## src/rtl/mult_seq_if.sv

```systemverilog
// Operand/result handshake bundle for the sequential multiplier.
// The slave modport is the multiplier. The master modport is the producer/consumer side.
interface mult_seq_if #(
  parameter int W = 8
);
  logic [W-1:0]   x;
  logic [W-1:0]   y;
  logic           tc;
  logic           in_valid;
  logic           in_ready;
  logic [2*W-1:0] o;
  logic           out_valid;
  logic           out_ready;

  modport master (
    output x, y, tc, in_valid, out_ready,
    input  in_ready, o, out_valid
  );

  modport slave (
    input  x, y, tc, in_valid, out_ready,
    output in_ready, o, out_valid
  );
endinterface

```

## src/rtl/mult_seq.sv

```systemverilog
// Iterative W x W -> 2W multiplier that retires R multiplier bits per cycle.
// It supports unsigned or two's-complement operands, chosen per transaction.
module mult_seq #(
  parameter int W = 8,
  parameter int R = 2
) (
  input  logic     clk,
  input  logic     rst_n,
  mult_seq_if.slave bus
);
  localparam int              STEPS = W / R;
  localparam int              CW    = $clog2(STEPS) + 1;
  localparam int              PW    = 2 * W;
  localparam logic [CW-1:0]   LAST  = CW'(STEPS - 1);

  generate
    if (W < 2 || (W % R) != 0 || !(R == 1 || R == 2 || R == 4)) begin : g_bad_cfg
      $error("mult_seq: illegal parameters (need W>=2, R in {1,2,4}, W%%R==0)");
    end
  endgenerate

  typedef enum logic [1:0] {IDLE, BUSY, DONE} state_t;

  state_t          r_state;
  logic [PW-1:0]   r_xr;
  logic [W-1:0]    r_yr;
  logic            r_tcr;
  logic [PW-1:0]   r_acc;
  logic [CW-1:0]   r_cnt;
  logic [PW-1:0]   r_o;
  logic            r_out_valid;
  logic            r_run;

  logic            w_accept;
  logic [PW-1:0]   w_row [R];
  logic [PW-1:0]   w_cs_s;
  logic [PW-1:0]   w_cs_c;
  logic [PW-1:0]   w_cs_t;
  logic [PW-1:0]   w_sum;

  // r_run keeps in_ready low through reset and opens it on the first edge after release.
  assign bus.in_ready  = r_run & ((r_state == IDLE) | ((r_state == DONE) & bus.out_ready));
  assign w_accept      = bus.in_valid & bus.in_ready;
  assign bus.o         = r_o;
  assign bus.out_valid = r_out_valid;

  // The operands shift each cycle, so row gi always uses y bit gi against xr << gi.
  generate
    for (genvar gi = 0; gi < R; gi++) begin : g_row
      logic [PW-1:0] w_pp;
      assign w_pp = r_yr[gi] ? (r_xr << gi) : '0;
      if (gi == R - 1) begin : g_top
        // The sign row (y bit W-1) has negative weight in two's-complement mode.
        assign w_row[gi] = (r_tcr && (r_cnt == LAST)) ? (~w_pp + PW'(1)) : w_pp;
      end else begin : g_mid
        assign w_row[gi] = w_pp;
      end
    end
  endgenerate

  // Carry-save compression of acc plus R rows, then one carry-propagate add.
  always_comb begin
    w_cs_s = r_acc;
    w_cs_c = '0;
    w_cs_t = '0;
    for (int j = 0; j < R; j++) begin
      w_cs_t = w_cs_s ^ w_cs_c ^ w_row[j];
      w_cs_c = ((w_cs_s & w_cs_c) | (w_cs_s & w_row[j]) | (w_cs_c & w_row[j])) << 1;
      w_cs_s = w_cs_t;
    end
  end

  assign w_sum = w_cs_s + w_cs_c;

  always_ff @(posedge clk or negedge rst_n) begin
    if (!rst_n) begin
      r_state     <= IDLE;
      r_xr        <= '0;
      r_yr        <= '0;
      r_tcr       <= 1'b0;
      r_acc       <= '0;
      r_cnt       <= '0;
      r_o         <= '0;
      r_out_valid <= 1'b0;
      r_run       <= 1'b0;
    end else begin
      r_run <= 1'b1;
      if (w_accept) begin
        r_xr        <= bus.tc ? {{W{bus.x[W-1]}}, bus.x} : {{W{1'b0}}, bus.x};
        r_yr        <= bus.y;
        r_tcr       <= bus.tc;
        r_acc       <= '0;
        r_cnt       <= '0;
        r_out_valid <= 1'b0;
        r_state     <= BUSY;
      end else begin
        case (r_state)
          BUSY: begin
            r_acc <= w_sum;
            r_xr  <= r_xr << R;
            r_yr  <= r_yr >> R;
            r_cnt <= r_cnt + CW'(1);
            if (r_cnt == LAST) begin
              r_o         <= w_sum;
              r_out_valid <= 1'b1;
              r_state     <= DONE;
            end
          end
          DONE: begin
            if (bus.out_ready) begin
              r_out_valid <= 1'b0;
              r_state     <= IDLE;
            end
          end
          default: r_state <= IDLE;
        endcase
      end
    end
  end
endmodule

```

## src/flat_wrapper.sv

```systemverilog
// flat-port wrapper written by rule: the top's interface ports become plain ports
module mult_seq_flat 
#(
  parameter int W = 8,
  parameter int R = 2
)
  (clk, rst_n, bus_x, bus_y, bus_tc, bus_in_valid, bus_out_ready, bus_in_ready, bus_o, bus_out_valid);
  mult_seq_if #(.W(W)) bus_i ();
  input  logic clk;
  input  logic rst_n;
  input wire logic [$bits(bus_i.x)-1:0] bus_x;
  input wire logic [$bits(bus_i.y)-1:0] bus_y;
  input wire logic [$bits(bus_i.tc)-1:0] bus_tc;
  input wire logic [$bits(bus_i.in_valid)-1:0] bus_in_valid;
  input wire logic [$bits(bus_i.out_ready)-1:0] bus_out_ready;
  output wire logic [$bits(bus_i.in_ready)-1:0] bus_in_ready;
  output wire logic [$bits(bus_i.o)-1:0] bus_o;
  output wire logic [$bits(bus_i.out_valid)-1:0] bus_out_valid;
  assign bus_i.x = bus_x;
  assign bus_i.y = bus_y;
  assign bus_i.tc = bus_tc;
  assign bus_i.in_valid = bus_in_valid;
  assign bus_i.out_ready = bus_out_ready;
  assign bus_in_ready = bus_i.in_ready;
  assign bus_o = bus_i.o;
  assign bus_out_valid = bus_i.out_valid;
  mult_seq #(.W(W), .R(R)) u_core (.clk(clk), .rst_n(rst_n), .bus(bus_i));
endmodule
```

## config.mk

```make
export PLATFORM = ihp-sg13g2
export DESIGN_NAME = mult_seq_flat
export DESIGN_NICKNAME = d
export VERILOG_FILES = /design/src/rtl/mult_seq_if.sv /design/src/rtl/mult_seq.sv /design/src/flat_wrapper.sv
export SDC_FILE = /design/constraint.sdc
export NUM_CORES = 1
export LEC_CHECK = 0
export ABC_AREA = 1
export BUFFER_PORTS_ARGS = -buffer_cell sg13g2_buf_2
export CORE_MARGIN = 24
export CORE_UTILIZATION = 50
export CTS_BUF_LIST = sg13g2_buf_16
export CTS_CLUSTER_SIZE = 6
export DETAILED_ROUTE_END_ITERATION = 10
export GPL_ROUTABILITY_DRIVEN = 0
export PLACE_DENSITY = 0.77
export SYNTH_ARGS = -nofsm -noshare
export SYNTH_HDL_FRONTEND = slang
export SYNTH_SLANG_ARGS = --single-unit
export TNS_END_PERCENT = 1
```

## constraint.sdc

```tcl
create_clock -name clk -period 3 [get_ports clk]
set_input_delay 0 -clock clk [delete_from_list [all_inputs] [get_ports clk]]
set_output_delay 0 -clock clk [all_outputs]
set_load 0.03 [all_outputs]
```

==> results of run 1 <==
## final cells by class
type	count	area, sq um
fill	760	5400
multi-input combinational	423	3860
sequential	64	3140
timing repair buffer	86	829
clock buffer	17	771
inverter	73	397
tie	1	7.26
## cell usage after synthesis, drive strengths merged
master	count
a21o	3
mux2	2
nor2b	17
a21oi	32
a22oi	13
nand3	44
tiehi	1
and3	1
nand2	151
dfrbpq	64
or2	5
inv	73
nand4	1
o21ai	40
nand2b	22
and2	3
xnor2	32
nor2	39
nor3	6
xor2	12
buf	18
## sequential cells by signal (all words and copies together) (netlist names)
name / flops
u_core.bus.o: 16
u_core.r_acc: 16
u_core.r_xr: 16
u_core.r_yr: 8
u_core.r_cnt: 3
u_core.r_state: 2
u_core.bus.out_valid: 1
u_core.r_run: 1
u_core.r_tcr: 1
## worst max-delay path, delay by kind of cell, from the launching register on
| kind | cells | cell delay [ps] |
|---|---|---|
| buffers and inverters | 1 | 180 |
| AO/OA/AOI/OAI | 1 | 200 |
| AND/OR/NAND/NOR | 20 | 1840 |
| flip-flops | 1 | 200 |
## per-stage QoR
step	std cells	setup WS, ps	power (mW)	area (sq um)	hold WS (ps)
detailed placement	632	475	3.67	7990	173
floorplan	579	809	3.22	7560	97.0
CTS	663	466	4.82	8980	4.81
global route	664	155	5.11	9000	2.52
global placement	632	625	3.60	7990	170
finish	664	432	4.80	9000	25.3
## report_power, final
part | total [mW] | switching (mW) | internal [mW]
Clock | 1.12 | 0.302 | 0.815
Combinational | 1.83 | 1.11 | 0.729
Sequential | 1.85 | 0.171 | 1.68
Total | 4.80 | 1.58 | 3.22
## worst max-delay path by stage
stage,to
4_1_cts,u_core.r_acc[15]$_DFFE_PN0P_
3_5_place_dp,u_core.r_acc[15]$_DFFE_PN0P_
5_1_grt,u_core.r_acc[15]$_DFFE_PN0P_
3_3_place_gp,u_core.bus.o[15]$_DFFE_PN0P_
6_report,u_core.r_acc[15]$_DFFE_PN0P_
2_1_floorplan,u_core.r_acc[15]$_DFFE_PN0P_
## per-layer routing
layer,vias to the layer above,track usage (%)
Metal1,2054,-
Metal2,1748,17.1
Metal3,123,10.9
Metal4,0,0
Metal5,-,0
## kinds of logic (layout without fill, tap and decap cells)
group	Yosys count	after routing
AOI/OAI and AO/OA	88	88
muxes	2	2
DFF	64	64
xor gates and xnor gates	44	44
and+or+nand+nor	289	289
other	1	1
buffers and inverters	91	176
## timing repair
item / CTS / global route
hold endpoints to repair: 16 / 1
hold buffers: 14 / 1
setup buffers: 0 / 0
## layout by cell type, fill, tap and decap left out
cell type / count
xnor2_1: 32
buf_1: 33
nand2_2: 9
tiehi: 1
and3_1: 1
buf_16: 17
dlygate4sd3_1: 15
a21o_1: 3
nand4_1: 1
o21ai_1: 40
xor2_1: 12
and2_1: 3
inv_1: 73
nor2b_1: 17
mux2_1: 2
nand2b_1: 18
dfrbpq_1: 64
buf_2: 38
nand3_1: 44
or2_1: 5
a21oi_2: 1
nor2_1: 38
nor3_1: 5
a22oi_1: 13
a21oi_1: 31
nor2_2: 1
nor3_2: 1
nand2b_2: 4
nand2_1: 142
==> impl_summary.md, run 1 <==
Route
The average wire per standard cell is 21.4 microns. The detailed router put a total of 7290 microns of wire on Metal2. The first routing iteration left 243 violations. The routed design uses 634 microns of Metal4 wire. The highest metal layer carrying signal wires in the routed design is Metal4. The post-detailed-route DRC marker count is 0. The total routed wirelength is 14200 microns. Once detail routing completed, the nets flagged for antenna violations numbered 0. After detailed routing, the number of vias per cell comes to 5.91. Wire segments on Metal3 add up to 6280 microns in the final route. The final route contains 3925 vias. The total iterations of the first detailed-routing run is 5.

Timing
Based on the critical path, the design can be clocked at up to 0.389 GHz. On the final layout, the worst clock skew is 12.0 ps. The post-route minimum period is 2570 ps.

The number of slew-limit violations in the final report is 0. The max-fanout violation count is 1. The worst pin sits at a relative slew slack of 88.0%. The setup TNS is 0 ps.

The final number of hold-violating endpoints came to 0. The slew of the pin with the lowest slew margin is 300 ps. The share of the cycle needed by the critical path after routing is 85.6%. Setup repair after global routing left no endpoint under its margin.

Setup violations remaining at the end of the flow were counted as 0.

Critical path
For the worst setup path, the data arrival time is 2660 ps. The kind of start point of the critical path is a register. Data on the critical path is required at its endpoint by 3090 ps. The cell with the largest stage delay on the worst path is dfrbpq_1. The setup check on the worst reg-to-reg path leaves a slack of 430 ps. Of all nets on the critical path, the largest fanout is 8. The worst setup path is captured at a register. Counting cells, the worst reg-to-reg path comes to 22. The critical path starts at u_core.r_cnt[0]$_DFFE_PN0P_.

The destination of the worst register-to-register timing path is u_core.r_acc[15]$_DFFE_PN0P_. In this run the critical register-to-register path is launched from u_core.r_cnt[0]$_DFFE_PN0P_. The category of the critical setup timing path is register to register. Walking the worst path, the cells encountered are nand2_2 -> nor3_2 -> buf_1 -> nand2_1 -> nand2_1 -> nand3_1 -> nand3_1 -> nand3_1 -> o21ai_1 -> nand2_2 -> nand3_1 -> nand4_1 -> nand3_1 -> nand3_1 -> nand2_2 -> nand3_1 -> nand2_2 -> nand3_1 -> nand2_2 -> nand3_1 -> nand3_1 -> nand2_1. The library cell appearing most often on the critical path is nand3_1.

The delay contributed by the slowest stage of the critical path is 200 ps.

Run
The tool flagged a number of max-cap violations equal to 0.

Clock tree
The clock tree synthesis step divided the H-tree into 4 levels. Clock-pin slew was measured on the worst setup and hold paths at 20 ps. The total of cells resized after clock tree synthesis is 0.

TritonCTS built the clock tree. The total CTS buffers is 17. The clock latency of the later-clocked register in the worst-skew pair is 220 ps. The number of buffers on the longest clock path is 2. The tree is rooted in a buf_16. The clock sink count is 64.

Yosys
The share of the synthesized netlist area taken by xor and xnor gates is 8.45%. After synthesis the cells add up to 0.00756 sq mm. The synthesized design spends more area on one cell type than any other, namely dfrbpq_1. The synthesized netlist cell count is 579. The simple logic cell fraction of the synthesized area is 31.1%. The portion of the post-synthesis area used by sequential elements is 41.5%. In the post-synthesis netlist, the biggest area contributors are dfrbpq_1, nand2_1, xnor2_1.

The number of nets handed over by synthesis was 600. The synthesized netlist contains 29 unique library cells. The area share of the largest cell type after synthesis is 41.5%. The compound-cell area share of the yosys netlist is 11.1%. Of the post-synthesis cell area, the part taken by muxes is 0.480%. The post-synthesis area per instance is 13.1 sq um. By area, the combinational part of the netlist is dominated by simple AND/OR/NAND/NOR gates. The number of synthesis warnings is 1.

The total of flip-flops plus latches after synthesis is 64.

GRT
Across every metal layer, demand over resource in global routing totals 6.82%. The pin count of the biggest net entering global routing is 17. The wire length of the first global-routing pass is 23100 microns. The sum of overflow across all layers after global routing is 0. The initial antenna violation count was 0. The via count of the first global-routing pass is 3795.

Placement
After legalization and detailed placement, the total HPWL measured 10900 microns. Buffers placed on the I/O ports in this run total 38.

Min path
The worst hold path begins at bus_out_ready. The worst hold path was traced through 4 stages. The worst hold path terminates at u_core.r_state[1]$_DFFE_PN0P_. The worst min-delay path class is primary input to register.

Final layout
The growth of design area from synthesis to finish is 19.1%. Of the cells placed in the final design, the portion with a size suffix greater than 1 is 10.7%. The final net count is 687. The final core utilization is 62.5%.

The number of antenna diodes in the final layout is 0.

Power
In this run the static leakage power is 396 nW. The largest voltage drop on the vdd net is 0.0112 V. The power density over cell area is 533 mW/mm^2.

Floorplan
The initial utilization of the core area, before any placement, comes to 52.5%. The number of standard-cell rows in the floorplan is 31. The number of tap cells added at floorplan is 0. The floorplan die area is 0.0292 sq mm.

The die is 171 microns wide. The die span in y is 171 microns. 39 I/O pins were placed. The core area is 0.0144 sq mm.

Outcome
The run finished, with violations left. The checks that failed: max-fanout violations.
Power figures use the tool's default switching activity.
==> run 2, diff against run 1 <==
--- a/config.mk
+++ b/config.mk
@@ -7,9 +7,8 @@
 export LEC_CHECK = 0
 export ABC_AREA = 1
 export BUFFER_PORTS_ARGS = -buffer_cell sg13g2_buf_2
-export CORE_MARGIN = 24
+export CORE_MARGIN = 30
 export CORE_UTILIZATION = 50
-export CTS_BUF_LIST = sg13g2_buf_16
 export CTS_CLUSTER_SIZE = 6
 export DETAILED_ROUTE_END_ITERATION = 10
 export GPL_ROUTABILITY_DRIVEN = 0
==> impl_summary.md, run 2 (same netlist as run 1, synthesis figures left out) <==
Route
Detailed routing inserted a total of 3856 vias. The antenna violation net count after detailed routing is 0. In the routed layout, each cell is associated on average with a via count of 5.71. For this block, the initial DRC count from the detailed router was 170.

The post-detailed-route DRC marker count is 0. The total iterations of the first detailed-routing run is 4. Dividing the detail-routed wire length by the instance count gives 21.5 microns.

The final layout contains routed wiring with a total length of 14500 microns.

Timing
The worst relative slew slack is 81.4%. The worst clock skew is 5.52 ps. In the final timing run, aggregate negative setup slack is 0 ps.

The post-route minimum period is 2540 ps. For this run, the top clock speed supported by timing is 0.394 GHz. Setup repair after global routing left no endpoint under its margin. The number of slew-limit violations in the final report is 0. The share of the cycle needed by the critical path after routing is 84.6%. The final number of hold-violating endpoints came to 0. The slack of the critical path is 463 ps. Setup violations remaining at the end of the flow were counted as 0.

The max-fanout violation count was 1. At the pin with the least slew margin, the transition time is 467 ps.

Floorplan
The floorplan step defined a die boundary enclosing 0.0335 sq mm. The number of standard-cell rows in the floorplan is 32. From left edge to right edge, the die measures 183 microns. The die is 183 microns tall. The total I/O pin count is 39.

The flow inserted 0 tap cells. For this configuration, the core starts out at a cell density of 51.1%. The core area is 0.0148 sq mm.

Critical path
The endpoint required time on the critical path is 3210 ps. The cell with the largest stage delay on the worst path is nor3_2. The largest single stage delay on the critical path is 220 ps.

STA classifies the critical path startpoint as a register. STA classifies the critical path endpoint as a register. The critical path goes through nand2_2 -> nor3_2 -> nand3_1 -> nand3_1 -> nand2_1 -> nand2_2 -> nand3_1 -> o21ai_1 -> nand2_2 -> nand3_1 -> nand4_1 -> nand3_1 -> nand3_1 -> nand2_2 -> nand3_1 -> nand2_2 -> nand3_1 -> nand2_2 -> nand2_1 -> nand2_2 -> nand3_1 -> nand2_1. The largest fanout on the critical path is 8. The data arrival time of the critical path is 2750 ps. The cell that appears most often on the critical path is nand3_1. The critical path is of the register to register type.

Clock tree
The total CTS buffers is 17. The level count of the clock H-tree is 4. The clock tree root buffer cell is buf_4.

The clock latency of the later-clocked register in the worst-skew pair is 330 ps. In this run the deepest clock path goes through 2 buffers. The clock sink count is 64.

TritonCTS built the clock tree. Clock-pin slew was measured on the worst setup and hold paths at 30 ps. The setup fix buffers added after clock tree synthesis is 0.

Final layout
For this run, the number of standard cells in the final layout without fillers is 675. Measured on the finished design, the core utilization comes to 59.3%. The share of final-layout standard cells stronger than drive strength 1 is 10.5%. The growth of design area from synthesis to finish is 16.2%. After filler insertion, the fill cell instance count of the layout stands at 822. In the layout the commonest cells are nand2_1, inv_1, dfrbpq_1. 0 antenna diodes ended up in the layout. The leading cell type in the layout, fill and taps excluded is nand2_1. The final net count is 698.

GRT
The initial antenna violation count came to 0. The via count of the first global-routing pass is 3842. The sum of overflow across all layers after global routing is 0. The wire length of the first global-routing pass is 23300 microns. Entering global routing, the biggest net connects 17 pins. Global routing consumed, over all layers together, 5.95% of the routing resources.

Power
In this run, the combinational gates consume 43.0% of the power. The total power after layout is 4.35 mW. The clock network accounts for 14.7% of the total power. IR analysis of the VDD net gives a maximum drop of 0.0138 V.

The cell-internal power is 2.83 mW. The power density over cell area is 496 mW/mm^2. The share of power burned in registers is 42.3%. Summed over all cells, the static leakage comes to 427 nW. The switching share of total power is 35.0%. The net switching power figure is 1.53 mW.

Placement
The post-placement setup slack is 457 ps. The total of buffers placed on input and output ports is 38. The placed instance count is 634.

The post-detailed-placement half-perimeter wirelength is 11200 microns.

Run
The number of max-cap violations is 0.

Outcome
The flow ran to the end, but the final reports show violations. The final reports fail on max-fanout violations.

Min path
The tightest min-delay check is of the primary input to register type.
==> run 2: cell types whose count changed in the layout (fill, tap and decap cells not counted) <==
cell,before,now
dlygate4sd3_1,15,24
buf_8,0,16
buf_1,33,35
buf_4,0,1
buf_16,17,0
==> run 2: what timing repair did <==
action	CTS	global route
setup endpoints to repair	0	0
endpoints found under the hold margin	25	0
hold buffers	24	0
resized for setup	0	0
==> run 2: final timing paths <==
check | depth (start not counted) | start | to | slack (ps)
setup / recovery | 22 | u_core.r_cnt[0]$_DFFE_PN0P_ | u_core.r_acc[15]$_DFFE_PN0P_ | 460
hold / removal | 4 | bus_y[3] | u_core.r_yr[3]$_DFFE_PN0P_ | 240
hold reg to reg | 2 | u_core.r_acc[8]$_DFFE_PN0P_ | u_core.r_acc[8]$_DFFE_PN0P_ | 300
min in group asynchronous | 2 | rst_n | u_core.bus.o[1]$_DFFE_PN0P_ | 260
setup reg to reg | 22 | u_core.r_cnt[0]$_DFFE_PN0P_ | u_core.r_acc[15]$_DFFE_PN0P_ | 460
max in group asynchronous | 5 | rst_n | u_core.r_cnt[1]$_DFFE_PN0P_ | 1950
==> run 2: area by class of cell <==
cell class	instances	area, sq um	area share, %
flip-flops and latches	64	3140	35.7
repair buffers	97	991	11.3
clock buffers	17	392	4.46
multi-input cells	423	3860	44.0
inverters	73	397	4.52
tie cells	1	7.26	0.0826
==> run 2: routing by layer <==
metal | global-route usage, % | routed length (microns) | up-vias
Metal1 | - | - | 2075
Metal2 | 15.2 | 7880 | 1693
Metal3 | 9.20 | 6250 | 88
Metal4 | 0.0794 | 379 | 0
Metal5 | 0 | 0 | -
==> run 2: worst max-delay path: cells and delay by family, from the launching register on <==
| kind | cells | cell delay [ps] |
|---|---|---|
| AO/OA/AOI/OAI | 1 | 200 |
| flip-flops | 1 | 200 |
| AND/OR/NAND/NOR | 21 | 2040 |
==> run 2: through the flow <==
stage	area [sq um]	hold slack, ps
3_5_place_dp	8000	182
2_1_floorplan	7560	97.0
5_1_grt	8780	230
3_3_place_gp	8000	170
4_1_cts	8780	206
6_report	8780	237
==> run 2: power by group through the flow <==
stage	sequential (mW)	combinational [mW]	clock, mW
2_1_floorplan	1.89	1.32	0
3_3_place_gp	1.84	1.77	0
3_5_place_dp	1.86	1.82	0
4_1_cts	1.85	1.87	0.653
5_1_grt	1.87	2.10	0.684
6_report	1.84	1.87	0.642
==> run 3, diff against run 2 <==
--- a/config.mk
+++ b/config.mk
@@ -12,7 +12,7 @@
 export CTS_CLUSTER_SIZE = 6
 export DETAILED_ROUTE_END_ITERATION = 10
 export GPL_ROUTABILITY_DRIVEN = 0
-export PLACE_DENSITY = 0.77
+export PLACE_DENSITY = 0.8
 export SYNTH_ARGS = -nofsm -noshare
 export SYNTH_HDL_FRONTEND = slang
 export SYNTH_SLANG_ARGS = --single-unit
==> constraint.sdc (replaced) <==
create_clock -name clk -period 2.08 [get_ports clk]
set_input_delay 0 -clock clk [delete_from_list [all_inputs] [get_ports clk]]
set_output_delay 0 -clock clk [all_outputs]
set_load 0.03 [all_outputs]
==> impl_summary.md, run 3 (same netlist as run 1, synthesis figures left out) <==
Floorplan
The die extent in x is 183 microns. After floorplanning, the core was divided into 32 placement rows. The core area is 0.0148 sq mm. The number of tap cells added at floorplan is 0. The starting utilization of the core area is 51.1%. Pin placement for this block handled 39 I/O pins.

The die is 183 microns tall. The floorplan die area is 0.0335 sq mm.

Critical path
The delay contributed by the slowest stage of the critical path is 200 ps. The cell with the largest stage delay on the worst path is dfrbpq_2. Data on the critical path is required at its endpoint by 2290 ps. The slack of the worst reg-to-reg path is -310 ps. The most numerous cell type found on the critical path is nand2_1. STA classifies the critical path endpoint as a register. The category of the critical setup timing path is register to register. The signal on the critical path passes through nand2_1 -> nand3_1 -> nor2_2 -> nand2_1 -> nand2_1 -> nand2_2 -> a21oi_2 -> nand3_1 -> buf_1 -> nand2_1 -> xor2_1 -> or2_1 -> nand2_1 -> xnor2_1 -> or2_1 -> nand2_1 -> nand2b_2 -> nand2_2 -> nand2_2 -> o21ai_1 -> nand2_1 -> nand2b_2 -> nand3_1 -> nand2_1. The kind of start point of the critical path is a register. The data arrival time of the critical path is 2610 ps. Of all nets on the critical path, the largest fanout is 5.

Clock tree
The level count of the clock H-tree is 4. The clock tree root buffer cell is buf_4. The clock sink count is 64.

The number of buffers on the longest clock path is 2. The clock latency of the later-clocked register in the worst-skew pair is 340 ps. TritonCTS built the clock tree. The clock input transition at the sequential cells of the worst setup and hold paths is 30 ps. TritonCTS created 17 clock buffers.

GRT
The first global-routing pass estimated 25500 microns of wire. The via count of the first global-routing pass is 4146. The initial antenna violation count is 0. The pin count of the biggest net entering global routing is 17. Global routing used 16.9% of the available Metal2 tracks.

The global-route total usage across every layer is 6.51%. Global routing consumed, on the Metal4 layer, 0.0927% of the routing resources. In this run the most used layer during global routing was Metal2.

The sum of overflow across all layers after global routing is 0. The Metal3 usage is 9.81%.

Power
In this run switching power makes up 35.1% of total power. The net switching power figure is 2.35 mW. Sequential cells account for 39.4% of the total power. The static power due to leakage is 380 nW. Combinational logic is responsible for 46.7% of the overall power.

The clock network fraction of total power is 13.9%. VDD sags by at most 0.0112 V. The power density over cell area is 695 mW/mm^2. The internal portion of the total power is 4.35 mW.

Outcome
The flow ran to the end, but the final reports show violations. The checks that failed: max-fanout violations, negative setup slack.

Timing
Static timing analysis puts the maximum clock frequency at 0.418 GHz. The max-fanout violation count is 1. The worst clock skew is 6.91 ps.

The final number of hold-violating endpoints is 0. The post-route minimum period is 2390 ps. The number of slew-limit violations in the final report came to 0.

Setup violations remaining at the end of the flow were counted as 14. Measured against its own limit, the worst slew margin works out to 87.0%. Setup repair after global routing could not meet its margin everywhere. The share of the cycle needed by the critical path after routing is 115%.

The slack of the critical path is -314 ps. Hold is met by 227 ps. The slew of the pin with the lowest slew margin is 325 ps.

Route
The total via count in the routed design is 4336. In the detailed route, the total length drawn on Metal3 is 6500 microns. The average wire per standard cell is 20.3 microns. In the routed design, unresolved DRC markers number 0. In the detailed route, the total length drawn on Metal4 is 734 microns. The average vias per placed instance is 5.52.

In the final routing, the length of wire on Metal2 measures 8670 microns. The total routed wirelength is 15900 microns. The antenna violation net count after detailed routing is 0.

The first detailed-routing pass ran for 5 iterations. The initial detailed-routing violation count is 216.

Final layout
The antenna cell count is 0. The final cell area excluding filler cells is 0.00963 sq mm. The fill cell total of the finished layout is 774. The non-filler instance count after layout is 785. Leaving out fill and tap cells, the most frequent cells in the layout are buf_1, nand2_1, inv_1. The share of final-layout standard cells stronger than drive strength 1 is 11.2%. From synthesis to final layout, the design area changed by 27.4%. The leading cell type in the layout, fill and taps excluded is buf_1.

At the end of the flow the core is filled with cells to 65.0%. The final net count is 808.

Min path
The worst min-delay path class is primary input to register.

Placement
The total of buffers placed on input and output ports is 38. The placed instance count is 731. The placed instance area is 0.00871 sq mm. Summed over all nets, the half-perimeter wirelength after detailed placement is 12200 microns.

Run
Max-cap violations in this run came to 0.
[run 3: cell count changes in the layout (fill, tap and decap cells not counted), sizes merged]
cell	before	now
dlygate4sd3	24	23
buf	90	201
[run 3: layout make-up]
type | instances | area (sq um) | area share [%]
tie | 1 | 7.26 | 0.0754
inverter | 73 | 397 | 4.13
clock buffer | 17 | 392 | 4.07
sequential | 64 | 3140 | 32.6
multi-input combinational | 423 | 3900 | 40.6
timing repair buffer | 207 | 1790 | 18.6
[run 3: worst max-delay path: cells and delay by family (launching register included)]
family / cells / cell delay (ps)
buffers and inverters: 1 / 100
flip-flops: 1 / 200
AO/OA/AOI/OAI: 2 / 190
AND/OR/NAND/NOR: 19 / 1510
XOR/XNOR: 2 / 250
[run 3: layer usage]
| metal | share of wire (%) | vias up |
|---|---|---|
| Metal1 | - | 2290 |
| Metal2 | 54 | 1896 |
| Metal3 | 41 | 150 |
| Metal4 | 4.6 | 0 |
| Metal5 | 0 | - |
[run 3: path summary, 6_finish.rpt]
check / start / to / depth (start not counted)
worst min register to register: u_core.bus.o[15]$_DFFE_PN0P_ / u_core.bus.o[15]$_DFFE_PN0P_ / 2
worst min-delay path: bus_x[0] / u_core.r_xr[0]$_DFFE_PN0P_ / 4
worst max-delay path: u_core.r_yr[1]$_DFFE_PN0P_ / u_core.r_acc[14]$_DFFE_PN0P_ / 24
worst max register to register: u_core.r_yr[1]$_DFFE_PN0P_ / u_core.r_acc[14]$_DFFE_PN0P_ / 24
min in group asynchronous: rst_n / u_core.r_acc[13]$_DFFE_PN0P_ / 2
max in group asynchronous: rst_n / u_core.bus.o[4]$_DFFE_PN0P_ / 4
[run 3: power groups by stage]
| stage | clock network (mW) | logic [mW] | registers (mW) |
|---|---|---|---|
| floorplan | 0 | 1.91 | 2.73 |
| global placement | 0 | 2.88 | 2.64 |
| detailed placement | 0 | 3.01 | 2.65 |
| CTS | 0.944 | 3.07 | 2.64 |
| global route | 0.988 | 3.49 | 2.68 |
| finish | 0.929 | 3.13 | 2.64 |
[run 3: what timing repair did]
| action | CTS | global route |
|---|---|---|
| cloned | 0 | 0 |
| pin swaps | 3 | 7 |
| setup buffers | 0 | 14 |
| gates resized for setup | 2 | 12 |
| hold endpoints to repair | 28 | 0 |
| hold buffers | 23 | 0 |
| setup endpoints to repair | 11 | 17 |
[run 3: through the flow]
stage	power, mW	setup slack (ps)	setup TNS [ps]
5_1_grt	7.16	-549	-6280
3_5_place_dp	5.66	-259	-1640
3_3_place_gp	5.52	-137	-672
2_1_floorplan	4.64	-111	-461
6_report	6.69	-314	-2520
4_1_cts	6.66	-264	-1640
